[config.mk]
export PLATFORM = asap7
export DESIGN_NAME = reg_file
export DESIGN_NICKNAME = d
export VERILOG_FILES = /design/src/rtl/reg_file.sv
export SDC_FILE = /design/constraint.sdc
export NUM_CORES = 2
export LEC_CHECK = 0
export BUFFER_PORTS_ARGS = -buffer_cell BUFx2_ASAP7_75t_R
export CAP_MARGIN = 5
export CORE_MARGIN = 1
export CORE_UTILIZATION = 23
export CORNER = BC
export DETAILED_ROUTE_END_ITERATION = 8
export GPL_TIMING_DRIVEN = 0
export MAX_ROUTING_LAYER = M5
export PLACE_DENSITY = 0.38
export SLEW_MARGIN = 20
export SYNTH_ARGS = -nofsm -noshare
export SYNTH_HDL_FRONTEND = slang
export SYNTH_SLANG_ARGS = --single-unit
[constraint.sdc]
# times in ps, capacitances in fF
create_clock -name clk -period 3600 [get_ports clk]
set_input_delay 720 -clock clk [delete_from_list [all_inputs] [get_ports clk]]
set_output_delay 720 -clock clk [all_outputs]
set_load 10 [all_outputs]
[src/rtl/reg_file.sv]
// Architectural register file with per-register rename alias for a reorder-buffer core.
// Optional REG_COMMIT_BYPASS_EN forwards a same-cycle commit onto the source read ports.
module reg_file (
    input  logic        clk,
    input  logic        rst,
    input  logic        rdy,
    input  logic        rollback_signal,
    input  logic        res_rdy_2reg,
    input  logic [31:0] res_2reg,
    input  logic [4:0]  regidx_2regfile,
    input  logic [4:0]  reg_alias,
    input  logic        rename_en,
    input  logic [4:0]  rename_rd,
    input  logic [4:0]  rename_alias,
    input  logic [4:0]  rs1_idx,
    input  logic [4:0]  rs2_idx,
    output logic [4:0]  Qi,
    output logic [4:0]  Qj,
    output logic [31:0] Vi,
    output logic [31:0] Vj
);

    localparam int unsigned XLEN  = 32;
    localparam int unsigned IDX_W = 5;
    localparam int unsigned NREG  = 32;

`ifdef REG_COMMIT_BYPASS_EN
    localparam bit BYPASS_EN = 1'b1;
`else
    localparam bit BYPASS_EN = 1'b0;
`endif

    logic [XLEN-1:0]  vals    [NREG];
    logic [IDX_W-1:0] alias_q [NREG];

    logic commit_act_c;
    logic rename_act_c;
    logic bypass_ok_c;

    assign commit_act_c = rdy & res_rdy_2reg & (regidx_2regfile != '0);
    assign rename_act_c = rdy & rename_en & ~rollback_signal & (rename_rd != '0);
    assign bypass_ok_c  = BYPASS_EN & commit_act_c & ~rst;

    // Commit writes the value; alias clears only if the committing entry is still the
    // newest writer, and a same-cycle rename of that register overrides the clear.
    always_ff @(posedge clk or posedge rst) begin
        if (rst) begin
            for (int i = 0; i < int'(NREG); i++) begin
                vals[i]    <= '0;
                alias_q[i] <= '0;
            end
        end else if (rdy) begin
            if (commit_act_c) begin
                vals[regidx_2regfile] <= res_2reg;
            end
            if (rollback_signal) begin
                for (int i = 0; i < int'(NREG); i++) begin
                    alias_q[i] <= '0;
                end
            end else begin
                if (commit_act_c && (alias_q[regidx_2regfile] == reg_alias)) begin
                    alias_q[regidx_2regfile] <= '0;
                end
                if (rename_act_c) begin
                    alias_q[rename_rd] <= rename_alias;
                end
            end
        end
    end

    // Combinational source reads; x0 is hard-wired to zero value and no pending writer.
    always_comb begin
        Vi = vals[rs1_idx];
        Qi = alias_q[rs1_idx];
        Vj = vals[rs2_idx];
        Qj = alias_q[rs2_idx];
        if (bypass_ok_c && (rs1_idx == regidx_2regfile)) begin
            Vi = res_2reg;
            if (Qi == reg_alias) begin
                Qi = '0;
            end
        end
        if (bypass_ok_c && (rs2_idx == regidx_2regfile)) begin
            Vj = res_2reg;
            if (Qj == reg_alias) begin
                Qj = '0;
            end
        end
        if (rs1_idx == '0) begin
            Vi = '0;
            Qi = '0;
        end
        if (rs2_idx == '0) begin
            Vj = '0;
            Qj = '0;
        end
    end

endmodule

### Word level (Yosys, flattened, before mapping)

Cells that the tools add are included.
Widths: inputs -> output; s select.

| storage, ports and cells | value |
|---|---|
| output and inout bits | 74 |
| input port bits | 68 |
| logic and storage cells | 123 |
| register bits after elaboration | 1,184 |

| operators by class | value |
|---|---|
| mux-type cells | 32 |
| magnitude comparators | 6 |
| bitwise operators | 12 |
| reductions and logical operators | 8 |
| eq/ne operators | 1 |

Operator list:

| operator | number |
|---|---|
| $bwmux 1024 | 1 |
| $mux 160 | 5 |
| $bmux 32 s5 | 2 |
| $mux 32 | 7 |
| $and 160x160->160 | 1 |
| $bwmux 160 | 1 |
| $demux 32 s5 | 1 |
| $not 160->160 | 1 |
| $bmux 5 s5 | 3 |
| $demux 5 s5 | 2 |
| $mux 5 | 10 |
| $ge 6x6->1 const B | 4 |
| $not 5->6 | 4 |
| $lt 6x1->1 const B | 2 |
| $logic_not 5->1 | 2 |
| $reduce_bool 5->1 | 2 |
| $and 1x1->1 | 5 |
| $eq 5x5->1 | 1 |
| $logic_and 1x1->1 | 3 |
| $reduce_and 2->1 | 1 |
| $not 1->1 | 1 |

### Logic depth before layout (Yosys ltp)

| logic depth | value |
|---|---|
| depth after elaboration | 13 |
| mapped depth | 13 |
| gate-level depth less buffers | 9 |

### Worst setup path after synthesis

No wires, ideal clock.

| timing path | value |
|---|---|
| path type | input to output |
| from | input port rs1_idx[0] |
| to | output port Vi[27] |
| buffers on the path | 5 |
| data arrival time | 946.6 ps |
| slack | 1,933.4 ps |
| data required time | 2,880.0 ps |
| cell stages on the path | 9 |
| path through | BUFx2 -> BUFx2 -> BUFx2 -> BUFx2 -> BUFx2 -> OA211x2 -> OA211x2 -> OA21x2 -> AO21x1 |

| on the way | value |
|---|---|
| word-level cells in the longest chain between the ends | 5 |
| elaborated cells between the ends (all ways) | 6 |
| classes of those cells | mux (4); bitwise (1); reduce/logical (1) |

Ends and longest elaborated chain:

| item | RTL line | text |
|---|---|---|
| start: declaration | 15 | `input logic [4:0] rs1_idx,` |
| $not 5->6 (not written as such) | 73 | `Vi = vals[rs1_idx];` |
| $bmux 32 s5 | 73 |  |
| $mux 32 (not written as such) (2 in series) | 73 |  |
| $mux 32 * | 89 | `if (rs1_idx == '0) begin` |
| end: declaration | 19 | `output logic [31:0] Vi,` |

Every way passes the cells marked *; elsewhere a longest branch is shown, timed or not. The select of a mux whose other input is x is not followed.

### Final worst setup path

| timing path | value |
|---|---|
| from | input port rs2_idx[0] |
| to | output port Vj[31] |

| on the way | value |
|---|---|
| word-level cells in the longest chain between the ends | 5 |
| elaborated cells between the ends (all ways) | 6 |
| classes of those cells | mux (4); bitwise (1); reduce/logical (1) |

Ends and longest elaborated chain:

| item | RTL line | text |
|---|---|---|
| start: declaration | 16 | `input logic [4:0] rs2_idx,` |
| $not 5->6 (not written as such) | 75 | `Vj = vals[rs2_idx];` |
| $bmux 32 s5 | 75 |  |
| $mux 32 (not written as such) (2 in series) | 75 |  |
| $mux 32 * | 93 | `if (rs2_idx == '0) begin` |
| end: declaration | 20 | `output logic [31:0] Vj` |

Marked as above.

==> out/qor.txt <==
Slew Viols, Final = 0
DRC viols = 0
Boundary pin count = 142
Flop-to-flop setup slack = 3286 ps
Total gr overflow = 0
Most frequent cell after synthesis = NAND2x1
Crit path launch type = primary input
Synth cell types = 36
Avg WL per Cell = 6.55 um
PostCTS Resize Cnt = 0
CTS tree = built
Cell area after layout = 1260 um2
Number of global-route vias before repair = 82200
Overall die width = 72.0 um
Max clock buf depth = 4
Nets@finish = 10200
Via/cell ratio = 10.3
Initial Util = 0.231
Clock Sinks = 1152
# fillers = 22400
Worst Setup End Kind = primary output
Final Hold Fails = 0
Area of the multi-input gates = 594 um2
Yosys top cell by area = DFFASRHQNx1
Peak VDD IR = 772 uV
Post-Syn Instances = 8750
Adder-cell share of the synthesized area = 0
Mapped cell area = 1130 um2
Setup_tns = 0 ps
Ys flop type = DFFASRHQNx1
Complex-gate fraction of the synthesized area = 0.305
Period utilization = 0.510
Synth top area share = 0.388
CTS Buf Count = 79
Async SR Flop Fraction = 1.00
Placed Area = 1220 um2
First-pass DRT Iterations = 6
Worst Path Required = 2880 ps
Setup Skew = 8.59 ps
Post-route ant nets = 0
Core footprint = 4870 um2
Clock Latency Late Sink = 100 ps
Post-DP HPWL = 54.9 mm
Largest family of logic cells by synthesized area = compound AO/OA/AOI/OAI gates
Simple-Gate Fraction of Synth Area = 0.221
Status = completed
Share of layout cells above drive strength 1 = 0.368
Fmax = 545 MHz
Drt total wl = 71.9 mm
Synth-to-layout area growth = 11.9%
Syn Area/Cell = 0.129 um2
Post-synthesis sequential area ratio = 0.388
Clock slew at reported path FFs = 13 ps
Die Y = 72.0 um
Vias = 113000
Synth top cells by count = NAND2x1 (1715), OA21x2 (1166), OA211x2 (1159)
Seq cells post-synth = 1152
Pwr Density = 1260 nW/um2
Max Cap Viol = 0
Post-CTS Repair Setup Buffers = 0
RSZ-0062 raised after global routing = no
CTS root buffer = BUFx16f
H-tree depth = 3
LEAKAGE = 703 nW
Port buffer count = 135
Crit-path max FO = 10
GP Congestion = 0.775
Top cells by area, synth = DFFASRHQNx1 (39%), NAND2x1 (13%), OA211x2 (12%)
Initial DRC count = 3284
M4 WL = 9.44 mm
Row cnt = 258
Post-route M2 wirelength = 27.0 mm
Critical path type = primary input to primary output
Final setup fails = 0
Cts hold-fix bufs = 0
Tightest Hold Check Type = flip-flop to flip-flop
First-pass GRT wire length = 87.4 mm
Worst EP arrival = 1116 ps
M3 Wirelength = 33.4 mm
Sequential Area = 437 um2
Largest net degree at the start of global routing = 48
Gr usage total = 0.205
Die Footprint = 5180 um2
Slew headroom = 0.493
Worst slew pin tran = 162 ps
Fin crit period = 1836 ps
XOR/XNOR share of the synthesized area = 0.000737
WHS = 38.3 ps
ANT cells = 0
Yosys warnings = 1
## area by class of cell
type | instances | share of cell area
well taps | 776 | 0.0179
tie cells | 1152 | 0.0399
clock buffers | 106 | 0.0304
clock inverters | 32 | 0.00313
multi-input cells | 6030 | 0.471
flip-flops and latches | 1152 | 0.346
plain buffers | 926 | 0.0541
inverters | 641 | 0.0223
repair buffers | 164 | 0.0152
## report_power, final
part           switching (mW)  internal (mW)
registers              0.0562          0.486
logic                   0.282          0.228
clock network           0.212          0.325
total                   0.551           1.04
## kinds of logic (layout without fill, tap and decap cells)
| family | count (synthesis) | in the layout |
|---|---|---|
| other | 1 | 1152 |
| buffers and inverters | 1567 | 1869 |
| AND/OR/NAND/NOR | 2829 | 2829 |
| XOR/XNOR | 5 | 5 |
| flip-flops | 1152 | 1152 |
| AO/OA/AOI/OAI | 3196 | 3196 |
## path summary, 6_finish.rpt
kind	cells past startpoint	endpoint	start
setup / recovery	11	Vj[31]	rs2_idx[0]
hold / removal	1	alias_q[56]	alias_q[56]
setup reg to reg	10	alias_q[154]	alias_q[12]
hold reg to reg	1	alias_q[56]	alias_q[56]
max in group asynchronous	10	vals[139]	rst
min in group asynchronous	2	alias_q[103]	rst
## metrics by stage
step	instances	power, mW	utilization	setup WS (ps)
3_3_place_gp	10800	1.12	0.248	-599
3_5_place_dp	10800	1.05	0.250	1765
4_1_cts	11000	1.58	0.259	1765
2_1_floorplan	9901	0.967	-	648
6_report	11000	1.59	0.259	1764
5_1_grt	11000	1.61	0.259	1760
## critical path, cell delays in order
cell and delay (ps):
BUFx2 17, BUFx2 35, BUFx2 34, BUFx2 38, BUFx2 51, OA211x2 42
OR3x1 26, AO32x1 31, OAI21x1 24, INVx1 10, BUFx2 27
## per-layer routing
metal,track usage,vias up,share of wire
M6,-,0,0
M5,0.0272,0,0.029
M3,0.312,11900,0.46
M7,-,-,0
M2,0.364,68400,0.38
M1,-,31900,-
M4,0.0659,1169,0.13
## layout by cell type, fill, tap and decap left out, drive strengths merged, types with 40 or more instances in the layout
cell and count:
AO21 572, OAI21 215, NAND2 1715, OA211 1159
AND3 145, NOR2 62, INV 669, OA21 1166
OR2 91, OR3 704, AND2 47, DFFASRHQN 1152
BUF 1196, OR4 40, TIEHI 1152
## state kept, by name, summed over array words and instances, names as in the netlist
signal,flops
vals,992
alias_q,160
(Power assumes the default switching activity.)
